`config.mk`:
```
export PLATFORM = asap7
export DESIGN_NAME = clock_time_ctrl
export DESIGN_NICKNAME = d
export VERILOG_FILES = /design/src/rtl/clock_pkg.sv /design/src/rtl/wrap_counter.sv /design/src/rtl/clock_time_ctrl.sv
export SDC_FILE = /design/constraint.sdc
export NUM_CORES = 1
export LEC_CHECK = 0
export BUFFER_PORTS_ARGS = -buffer_cell BUFx2_ASAP7_75t_R
export CELL_PAD_IN_SITES_DETAIL_PLACEMENT = 1
export CELL_PAD_IN_SITES_GLOBAL_PLACEMENT = 1
export CORE_MARGIN = 2.5
export CORE_UTILIZATION = 40
export CORNER = BC
export DETAILED_ROUTE_END_ITERATION = 6
export PLACE_DENSITY_LB_ADDON = 0.2
export SYNTH_ARGS = -nofsm -noshare
export SYNTH_HDL_FRONTEND = slang
export SYNTH_SLANG_ARGS = --single-unit
```
`constraint.sdc`:
```
# times in ps, capacitances in fF
create_clock -name clk -period 560 [get_ports clk]
set_input_delay 28 -clock clk [delete_from_list [all_inputs] [get_ports clk]]
set_output_delay 28 -clock clk [all_outputs]
set_load 5 [all_outputs]
```
`src/rtl/clock_pkg.sv`:
```
// Shared definitions for the digital clock timekeeping path: state
// encoding of the set-mode FSM, field widths and field limits.
package clock_pkg;

    typedef enum logic [1:0] {
        RUN    = 2'd0,
        SET_HH = 2'd1,
        SET_MM = 2'd2,
        SET_SS = 2'd3
    } mode_e;

    localparam int HH_W   = 5;
    localparam int MS_W   = 6;
    localparam int HH_MAX = 23;
    localparam int MS_MAX = 59;

    // btn_mode walks RUN -> SET_HH -> SET_MM -> SET_SS -> RUN
    function automatic mode_e next_mode(input mode_e cur);
        mode_e nxt;
        case (cur)
            RUN:     nxt = SET_HH;
            SET_HH:  nxt = SET_MM;
            SET_MM:  nxt = SET_SS;
            default: nxt = RUN;
        endcase
        return nxt;
    endfunction

endpackage

```
`src/rtl/wrap_counter.sv`:
```
// Modulo (MAX+1) counter used for each time field. The wrap output is the
// combinational carry-out (inc while at MAX) so the next field can advance
// on the same edge.
module wrap_counter #(
    parameter int W   = 6,
    parameter int MAX = 59
) (
    input  logic         clk,
    input  logic         rst_n,
    input  logic         inc,
    input  logic         clear,
    output logic [W-1:0] value,
    output logic         wrap
);

    localparam logic [W-1:0] MAX_V = W'(MAX);

    // carry-out toward the next more significant field
    assign wrap = inc && (value == MAX_V);

    // count up, returning to zero after MAX so the value stays in range
    always_ff @(posedge clk or negedge rst_n) begin
        if (!rst_n) begin
            value <= '0;
        end else if (clear) begin
            value <= '0;
        end else if (inc) begin
            value <= wrap ? '0 : value + 1'b1;
        end
    end

endmodule

```
`src/rtl/clock_time_ctrl.sv`:
```
// Timekeeping and time-set controller. Keeps hh:mm:ss from the 1 Hz tick,
// runs the button-driven set mode and produces the per-field blink blanking.
// Optional macro CLOCK_SET_TIMEOUT_EN: a SET state idle for TIMEOUT_S ticks
// falls back to RUN keeping the edited time.
module clock_time_ctrl
    import clock_pkg::*;
#(
    parameter int TIMEOUT_S = 10
) (
    input  logic            clk,
    input  logic            rst_n,
    input  logic            tick_1hz,
    input  logic            blink_2hz,
    input  logic            btn_mode,
    input  logic            btn_inc,
    output logic [HH_W-1:0] hh,
    output logic [MS_W-1:0] mm,
    output logic [MS_W-1:0] ss,
    output logic [1:0]      set_mode,
    output logic            blank_hh,
    output logic            blank_mm,
    output logic            blank_ss,
    output logic            day_pulse
);

    mode_e state_reg;
    logic  blank_hh_reg;
    logic  blank_mm_reg;
    logic  blank_ss_reg;
    logic  day_pulse_reg;

    logic  run;
    logic  edit_ok;
    logic  hh_inc, mm_inc, ss_inc;
    logic  hh_wrap, mm_wrap, ss_wrap;

    assign run     = (state_reg == RUN);
    // btn_mode takes priority, so a coincident increment is discarded
    assign edit_ok = btn_inc && !btn_mode;

    // RUN chains carries through all fields; SET edits one field, no carry
    assign ss_inc = run ? tick_1hz : ((state_reg == SET_SS) && edit_ok);
    assign mm_inc = run ? ss_wrap  : ((state_reg == SET_MM) && edit_ok);
    assign hh_inc = run ? mm_wrap  : ((state_reg == SET_HH) && edit_ok);

    wrap_counter #(.W(MS_W), .MAX(MS_MAX)) u_ss (
        .clk   (clk),
        .rst_n (rst_n),
        .inc   (ss_inc),
        .clear (1'b0),
        .value (ss),
        .wrap  (ss_wrap)
    );

    wrap_counter #(.W(MS_W), .MAX(MS_MAX)) u_mm (
        .clk   (clk),
        .rst_n (rst_n),
        .inc   (mm_inc),
        .clear (1'b0),
        .value (mm),
        .wrap  (mm_wrap)
    );

    wrap_counter #(.W(HH_W), .MAX(HH_MAX)) u_hh (
        .clk   (clk),
        .rst_n (rst_n),
        .inc   (hh_inc),
        .clear (1'b0),
        .value (hh),
        .wrap  (hh_wrap)
    );

`ifdef CLOCK_SET_TIMEOUT_EN
    localparam int                 TO_W    = $clog2(TIMEOUT_S + 1);
    localparam logic [TO_W-1:0]    TO_LAST = TO_W'(TIMEOUT_S - 1);
    logic [TO_W-1:0] to_cnt_reg;
`else
    // parameter kept for a uniform interface; no timeout logic in this build
    logic unused_timeout_cfg;
    assign unused_timeout_cfg = (TIMEOUT_S != 0);
`endif

    // set-mode FSM with registered blanking, rollover pulse and idle timeout
    always_ff @(posedge clk or negedge rst_n) begin
        if (!rst_n) begin
            state_reg     <= RUN;
            blank_hh_reg  <= 1'b0;
            blank_mm_reg  <= 1'b0;
            blank_ss_reg  <= 1'b0;
            day_pulse_reg <= 1'b0;
`ifdef CLOCK_SET_TIMEOUT_EN
            to_cnt_reg    <= '0;
`endif
        end else begin
            blank_hh_reg  <= (state_reg == SET_HH) && blink_2hz;
            blank_mm_reg  <= (state_reg == SET_MM) && blink_2hz;
            blank_ss_reg  <= (state_reg == SET_SS) && blink_2hz;
            // an hours carry in RUN only happens at 23:59:59 -> 00:00:00
            day_pulse_reg <= run && hh_wrap;
            if (btn_mode) begin
                state_reg <= next_mode(state_reg);
            end
`ifdef CLOCK_SET_TIMEOUT_EN
            if (run || btn_mode || btn_inc) begin
                to_cnt_reg <= '0;
            end else if (tick_1hz) begin
                if (to_cnt_reg == TO_LAST) begin
                    to_cnt_reg <= '0;
                    state_reg  <= RUN;
                end else begin
                    to_cnt_reg <= to_cnt_reg + 1'b1;
                end
            end
`endif
        end
    end

    assign set_mode  = state_reg;
    assign blank_hh  = blank_hh_reg;
    assign blank_mm  = blank_mm_reg;
    assign blank_ss  = blank_ss_reg;
    assign day_pulse = day_pulse_reg;

endmodule

```
==> results of run 1 <==
## cells in the final DEF, fill, tap and decap left out, types with 2 or more instances in the layout
cell type     n
AND2x2        6
AND3x1        5
AND4x1        2
AND5x2        2
AO21x1        4
AOI21x1       2
BUFx2        32
DFFASRHQNx1  23
INVx1        24
NAND2x1       2
NOR2x1        9
OA211x2       4
OA21x2        3
OAI21x1       6
OR2x4         2
OR3x1         4
OR4x1         2
TIEHIx1      23
XNOR2x2       7
## layout make-up
| cell class | count | share of cell area (%) |
|---|---|---|
| inverter | 25 | 4.78 |
| clock buffer | 4 | 1.95 |
| tie | 23 | 4.34 |
| timing repair buffer | 29 | 9.11 |
| sequential | 23 | 37.6 |
| tap | 48 | 6.03 |
| multi-input combinational | 72 | 36.2 |
## report_power, final
part	switching, mW	internal [mW]	total, mW
Combinational	0.112	0.0855	0.197
Sequential	0.0395	0.0998	0.139
Clock	0.0197	0.0195	0.0391
## layer usage
layer  wire [um]  share of wire [%]  up-vias  global-route usage [%]
M7             0                  0        -                       0
M6             0                  0        0                       0
M4            42                 11       18                    2.05
M1             -                  -      488                       -
M2           136                 36      685                    6.54
M3           183                 49       64                    6.60
M5            14                3.7        0                    1.09
## logic make-up after synthesis
| group | share of synthesized area [%] |
|---|---|
| flip-flops | 46.8 |
| XOR/XNOR | 6.03 |
| AO/OA/AOI/OAI | 14.6 |
| other | 0.235 |
| AND/OR/NAND/NOR | 24.4 |
| buffers and inverters | 7.90 |
## worst max-delay path, cell delays in order (launching register included)
cell         delay, ps
DFFASRHQNx1         70
AND2x4              28
AO32x2              31
AOI21x1             28
OR2x2               27
OA211x2             20
## metrics by stage
step / hold slack, ps / setup WS (ps) / std cells
2_1_floorplan: 11.1 / 370 / 146
5_1_grt: 0.417 / 335 / 224
3_3_place_gp: 40.8 / 349 / 219
6_report: 1.68 / 342 / 224
3_5_place_dp: 41.0 / 346 / 219
4_1_cts: 1.00 / 341 / 224
## how the worst min path moves through the flow
stage	start	end	slack [ps]	cells past startpoint
floorplan	rst_n	blank_hh$_DFF_PN0_	11	0
global placement	u_ss.value[4]$_DFFE_PN0P_	u_ss.value[4]$_DFFE_PN0P_	41	1
detailed placement	u_ss.value[4]$_DFFE_PN0P_	u_ss.value[4]$_DFFE_PN0P_	41	1
CTS	blink_2hz	blank_mm$_DFF_PN0_	1	2
global route	blink_2hz	blank_mm$_DFF_PN0_	0.4	2
finish	blink_2hz	blank_hh$_DFF_PN0_	2	2
## what timing repair did
item | in CTS | in global routing
endpoints found under the hold margin | 15 | 0
resized for setup | 0 | 0
hold buffers | 1 | 0
==> results.py, run 1 <==
metrics = {
    "run_status": {
        "status": "finished, final reports clean",
    },
    "pwr": {
        "p_per_area_nw_per_um2": 16200,
        "p_leak_nw": 11.3,
        "p_total_mw": 0.376,
        "max-vdd-ir-drop_mv": 2.12,
    },
    "critical_path": {
        "startpoint": "set_mode[1]$_DFFE_PN0P_",
        "cp.arrival_ps": 243,
        "r2r_start": "set_mode[1]$_DFFE_PN0P_",
        "rr_endpoint": "u_mm.value[4]$_DFFE_PN0P_",
        "end_kind": "register",
        "worst-path-max-fanout": 8,
        "cp-endpoint": "u_mm.value[4]$_DFFE_PN0P_",
        "critical_path_class": "register to register",
        "ff2ff_setup_slack_ps": 342,
        "required_ps": 585,
        "start_kind": "register",
        "r2r_cells": 5,
    },
    "yosys": {
        "synth.most_common_cell": "INVx1",
        "yosysUniqueCellTypes": 33,
        "async_reset_ff_share_pct": 100,
        "synth_seq_area_share_pct": 46.8,
        "ys_warn_count": 1,
        "syn_area_per_cell_um2": 0.150,
        "ys_ff_latch": 23,
        "synth.top_cells.by_count": "INVx1 (24), DFFASRHQNx1 (23), NOR2x1 (9), XNOR2x2 (7)",
        "ys_top_cells_by_area": "DFFASRHQNx1 (47%), XNOR2x2 (6.0%), INVx1 (5.6%)",
        "ys.flop_type": "DFFASRHQNx1",
        "yosys.area.top_type": "DFFASRHQNx1",
        "synthCells": 124,
        "synth_area_um2": 18.6,
        "netlist.area_leader.share_pct": 46.8,
    },
    "placed_design": {
        "port_buffers": 28,
        "place_congestion": 0.502,
        "post_dp_cell_area_um2": 22.7,
        "dp_hpwl_um": 309,
    },
    "clock_tree": {
        "worstSkewPairLatency_ps": 37,
        "clockBufferDepth": 2,
        "h-tree-depth": 1,
        "cts_tree": "done",
        "cts_root_buf": "BUFx2",
        "cts_buffers": 3,
        "cts_setup_buffers": 0,
        "clk_pin_slew_ps": 29,
        "cts.sinks": 23,
    },
    "sta": {
        "tns_ps": 0,
        "post-route-min-period_ps": 218,
        "timing.slew.headroom_pct": 76.4,
        "finalCritPeriodShare_pct": 39.0,
        "drv_slew": 0,
        "setup_violations": 0,
        "grt_setup_unrepaired": "false",
        "fin_skew_ps": 3.58,
        "worstMarginPinSlew_ps": 75.7,
        "max_freq_ghz": 4.58,
        "hold_violations": 0,
    },
    "final_layout": {
        "n_antenna_cell": 0,
        "final_design_area_no_fill_um2": 23.2,
        "fillCellCount": 322,
        "final_util_pct": 53.0,
        "regArea_um2": 8.72,
        "multi_input_area_um2": 8.40,
        "area_growth_pct": 24.5,
        "drive_gt1_share_pct": 37.5,
        "final_nets": 183,
        "reg_top3": "u_mm.value (6), u_ss.value (6), u_hh.value (5)",
    },
    "floorplanning": {
        "die_h_um": 11.8,
        "coreArea_um2": 43.7,
        "dieArea_um2": 140,
        "initial_utilization_pct": 42.6,
        "die_x_um": 11.8,
        "pin_count": 29,
        "num_rows": 24,
    },
    "routing": {
        "dr_total_vias": 1255,
        "vias_per_cell": 5.60,
        "wl_per_cell_um": 1.68,
        "drc_errors": 0,
        "ant_nets": 0,
        "drtIter0Drc": 27,
        "drt_first_pass_iters": 2,
        "wirelength_um": 377,
    },
    "hold_path": {
        "hold_class": "primary input to register",
    },
    "grt": {
        "grt_use_total_pct": 3.33,
        "grt_max_degree": 24,
        "first_global_vias": 1160,
        "grt_pass1_wl_um": 591,
        "globalRoute.totalOverflow": 0,
    },
    "job": {
        "drv_cap": 0,
    },
}
Note: power is estimated with default switching activity, not from simulation.
==> run 2: changes to the inputs <==
==> constraint.sdc (replaced) <==
# times in ps, capacitances in fF
create_clock -name clk -period 220 [get_ports clk]
set_input_delay 11 -clock clk [delete_from_list [all_inputs] [get_ports clk]]
set_output_delay 11 -clock clk [all_outputs]
set_load 5 [all_outputs]
==> results.py, run 2 (synthesized netlist as in run 1, its figures left out) <==
metrics = {
    "pwr": {
        "max-vdd-ir-drop_mv": 4.61,
        "p_leak_nw": 11.6,
        "p_per_area_nw_per_um2": 40200,
    },
    "critical_path": {
        "r2r_cells": 6,
        "worst-path-max-fanout": 8,
        "cp.arrival_ps": 233,
        "end_kind": "register",
        "start_kind": "register",
        "required_ps": 243,
        "critical_path_class": "register to register",
    },
    "clock_tree": {
        "clk_pin_slew_ps": 27,
        "cts_tree": "done",
        "worstSkewPairLatency_ps": 35,
        "cts_setup_buffers": 0,
        "cts_buffers": 3,
        "clockBufferDepth": 2,
        "cts_root_buf": "BUFx2",
        "post_cts_resized": 0,
        "cts_hold_buf": 5,
        "cts.sinks": 23,
        "h-tree-depth": 1,
    },
    "floorplanning": {
        "pin_count": 29,
        "die_h_um": 11.8,
        "die_x_um": 11.8,
        "initial_utilization_pct": 42.6,
        "coreArea_um2": 43.7,
        "dieArea_um2": 140,
        "num_rows": 24,
    },
    "routing": {
        "vias_per_cell": 5.50,
        "ant_nets": 0,
        "wirelength_um": 387,
        "drtIter0Drc": 13,
        "drt_first_pass_iters": 2,
        "wl_per_cell_um": 1.66,
        "dr_total_vias": 1282,
        "drc_errors": 0,
    },
    "grt": {
        "grt_pass1_wl_um": 610,
        "grt_use_total_pct": 3.44,
        "globalRoute.totalOverflow": 0,
        "grt_max_degree": 24,
        "first_global_vias": 1270,
    },
    "final_layout": {
        "most-common-layout-cells": "BUFx2 (37), INVx1 (24), DFFASRHQNx1 (23), TIEHIx1 (23), NOR2x1 (9)",
        "final_common_cell": "BUFx2",
        "final_util_pct": 54.3,
        "final_nets": 192,
        "fillCellCount": 315,
        "multi_input_area_um2": 8.40,
        "n_antenna_cell": 0,
        "area_growth_pct": 27.5,
        "regArea_um2": 8.72,
        "drive_gt1_share_pct": 40.5,
        "reg_top3": "u_mm.value (6), u_ss.value (6), u_hh.value (5)",
    },
    "sta": {
        "finalCritPeriodShare_pct": 95.6,
        "fin_skew_ps": 2.99,
        "drv_slew": 0,
        "tns_ps": 0,
        "max_freq_ghz": 4.76,
        "timing.slew.headroom_pct": 76.3,
        "setup_violations": 0,
        "post-route-min-period_ps": 210,
        "hold_violations": 0,
        "worstMarginPinSlew_ps": 75.8,
        "grt_setup_unrepaired": "false",
    },
    "placed_design": {
        "place_congestion": 0.512,
        "port_buffers": 28,
        "dp_hpwl_um": 329,
    },
    "job": {
        "drv_cap": 0,
    },
    "hold_path": {
        "hold_class": "primary input to register",
        "min_path_cells": 3,
    },
    "run_status": {
        "status": "finished, final reports clean",
    },
}
## run 2: critical path: stages (launching register included)
cell         delay (ps)
DFFASRHQNx1          58
BUFx3                22
NOR2x1                7
AO32x2               32
AOI21x1              29
OR2x2                27
OA211x2              21
## run 2: worst paths after layout
path / startpoint / endpoint / slack, ps
min in group asynchronous: rst_n / u_mm.value[3]$_DFFE_PN0P_ / 6
max reg2reg: set_mode[0]$_DFFE_PN0P_ / u_mm.value[4]$_DFFE_PN0P_ / 10
min: btn_mode / set_mode[0]$_DFFE_PN0P_ / 4
max: set_mode[0]$_DFFE_PN0P_ / u_mm.value[4]$_DFFE_PN0P_ / 10
max in group asynchronous: rst_n / set_mode[0]$_DFFE_PN0P_ / 197
min reg2reg: u_mm.value[5]$_DFFE_PN0P_ / u_mm.value[5]$_DFFE_PN0P_ / 41
## run 2: area by class of cell
type / instances / area share (%)
clock buffer: 4 / 1.23
inverter: 25 / 4.66
multi-input combinational: 72 / 35.3
sequential: 23 / 36.7
tap: 48 / 5.89
tie: 23 / 4.23
timing repair buffer: 38 / 12.0
## run 2: power breakdown
part,internal [mW],total (mW),switching [mW]
clock,0.0244,0.0708,0.0464
combinational,0.239,0.552,0.313
sequential,0.254,0.331,0.0775
## run 2: stage by stage
step                cell area, um^2  hold WS [ps]  power, mW  setup slack (ps)  cells
global route                   23.8          2.63      0.992              3.90    233
floorplan                      19.6         -5.90      0.764              30.1    146
finish                         23.8          3.83      0.955              9.74    233
global placement               23.1          24.0      0.886              19.2    224
CTS                            23.8          3.58      0.967              10.5    233
detailed placement             23.1          24.1      0.896              14.7    224
## run 2: metal layers
layer | wire [um] | vias up | track usage [%]
M1 | - | 506 | -
M2 | 135 | 713 | 6.62
M3 | 200 | 47 | 7.13
M4 | 39 | 16 | 1.94
M5 | 11 | 0 | 1.03
M6 | 0 | 0 | 0
M7 | 0 | - | 0
==> run 3: changes to the inputs <==
--- a/config.mk
+++ b/config.mk
@@ -8,10 +8,12 @@
 export BUFFER_PORTS_ARGS = -buffer_cell BUFx2_ASAP7_75t_R
 export CELL_PAD_IN_SITES_DETAIL_PLACEMENT = 1
 export CELL_PAD_IN_SITES_GLOBAL_PLACEMENT = 1
+export CORE_ASPECT_RATIO = 1.1
 export CORE_MARGIN = 2.5
 export CORE_UTILIZATION = 40
 export CORNER = BC
 export DETAILED_ROUTE_END_ITERATION = 6
+export HOLD_SLACK_MARGIN = 6.0
 export PLACE_DENSITY_LB_ADDON = 0.2
 export SYNTH_ARGS = -nofsm -noshare
 export SYNTH_HDL_FRONTEND = slang
==> results.py, run 3 (synthesized netlist as in run 1, its figures left out) <==
metrics = {
    "routing": {
        "vias_per_cell": 5.39,
        "drtIter0Drc": 32,
        "dr_total_vias": 1271,
        "dr_wl_m4_um": 39,
        "drt_first_pass_iters": 2,
        "dr_wl_m3_um": 192,
        "drt-m2-wl_um": 138,
        "wl_per_cell_um": 1.63,
        "ant_nets": 0,
        "drc_errors": 0,
        "wirelength_um": 385,
    },
    "pwr": {
        "p_sw_share_pct": 46.0,
        "p_switching_mw": 0.437,
        "p_per_area_nw_per_um2": 39800,
        "p_int_mw": 0.514,
        "pwr-share-clk_pct": 7.7,
        "power_frac_seq_pct": 35.1,
        "p_comb_share_pct": 57.2,
        "p_total_mw": 0.951,
        "p_leak_nw": 11.6,
        "max-vdd-ir-drop_mv": 4.75,
    },
    "floorplanning": {
        "num_rows": 25,
        "die_h_um": 12.2,
        "die_x_um": 11.5,
        "pin_count": 29,
        "initial_utilization_pct": 43.0,
        "coreArea_um2": 43.4,
        "dieArea_um2": 140,
    },
    "sta": {
        "max_freq_ghz": 4.72,
        "post-route-min-period_ps": 212,
        "timing.slew.headroom_pct": 76.2,
        "hold_violations": 0,
        "worst_slack_ps": 8.13,
        "tns_ps": 0,
        "grt_setup_unrepaired": "false",
        "worstMarginPinSlew_ps": 76.2,
        "whs_ps": 8.37,
        "fin_skew_ps": 3.97,
        "setup_violations": 0,
        "drv_slew": 0,
        "finalCritPeriodShare_pct": 96.3,
    },
    "final_layout": {
        "reg_top3": "u_mm.value (6), u_ss.value (6), u_hh.value (5)",
        "fin_cells": 236,
        "area_growth_pct": 28.2,
        "final_util_pct": 55.1,
        "most-common-layout-cells": "BUFx2 (39), INVx1 (24), DFFASRHQNx1 (23), TIEHIx1 (23), NOR2x1 (9)",
        "final_nets": 193,
        "drive_gt1_share_pct": 40.9,
        "n_antenna_cell": 0,
        "final_common_cell": "BUFx2",
        "final_design_area_no_fill_um2": 23.9,
    },
    "clock_tree": {
        "cts.sinks": 23,
        "h-tree-depth": 1,
        "cts_tree": "done",
        "worstSkewPairLatency_ps": 37,
        "clockBufferDepth": 2,
        "cts_root_buf": "BUFx2",
        "clk_pin_slew_ps": 30,
        "cts_setup_buffers": 0,
        "cts_buffers": 3,
    },
    "critical_path": {
        "required_ps": 244,
        "worst-path-max-fanout": 8,
        "end_kind": "register",
        "start_kind": "register",
        "critical_path_class": "register to register",
        "cp.arrival_ps": 236,
    },
    "grt": {
        "globalRoute.totalOverflow": 0,
        "grt_max_degree": 24,
        "first_global_vias": 1317,
        "grt_use_total_pct": 3.43,
        "grt_pass1_wl_um": 631,
    },
    "placed_design": {
        "port_buffers": 28,
        "dp.cells": 225,
        "dp_hpwl_um": 325,
        "place_congestion": 0.485,
        "post_dp_cell_area_um2": 23.1,
        "pre_cts_slack_ps": 13.9,
    },
    "hold_path": {
        "hold_class": "primary input to register",
    },
    "job": {
        "drv_cap": 0,
    },
    "run_status": {
        "status": "finished, final reports clean",
    },
}
==> run 3: cell count changes in the layout (fill, tap and decap cells not counted), sizes merged <==
cell / delta
BUF: +1
==> run 3: final cells by class <==
class,count,area [um^2]
tie cells,23,1.01
fillers,318,19.5
multi-input cells,72,8.40
inverters,25,1.11
repair buffers,39,2.90
flip-flops and latches,23,8.72
well taps,50,1.46
clock buffers,4,0.292
==> run 3: final timing paths <==
path,startpoint,slack (ps),to,cells after the start
max,set_mode[0]$_DFFE_PN0P_,8,u_mm.value[4]$_DFFE_PN0P_,6
min,blink_2hz,8,blank_ss$_DFF_PN0_,4
max reg2reg,set_mode[0]$_DFFE_PN0P_,8,u_mm.value[4]$_DFFE_PN0P_,6
min reg2reg,u_ss.value[4]$_DFFE_PN0P_,42,u_ss.value[4]$_DFFE_PN0P_,1
max in group asynchronous,rst_n,186,u_mm.value[2]$_DFFE_PN0P_,4
min in group asynchronous,rst_n,15,u_hh.value[1]$_DFFE_PN0P_,4
==> run 3: worst max-delay path, cell delays in order (launching register included) <==
cell         delay, ps
DFFASRHQNx1         58
BUFx3               22
NOR2x1               7
AO32x2              34
AOI21x1             28
OR2x2               27
OA211x2             21
==> run 3: what timing repair did <==
action / CTS / global route
hold endpoints to repair: 27 / 0
hold buffers: 7 / 0
resized for setup: 0 / 0
==> run 3: routing by layer <==
metal / GRT usage [%] / part of all wire (%) / up-vias
M7: 0 / 0 / -
M6: 0 / 0 / 0
M2: 6.40 / 36 / 691
M1: - / - / 508
M4: 1.94 / 10 / 17
M5: 1.04 / 3.6 / 0
M3: 7.24 / 50 / 55
==> run 3: power groups by stage <==
stage / clock [mW] / combinational [mW] / sequential (mW)
after floorplan: 0 / 0.440 / 0.324
final: 0.0732 / 0.544 / 0.334
after CTS: 0.0743 / 0.554 / 0.335
after detailed placement: 0 / 0.550 / 0.340
after global placement: 0 / 0.544 / 0.336
after global routing: 0.0785 / 0.572 / 0.340
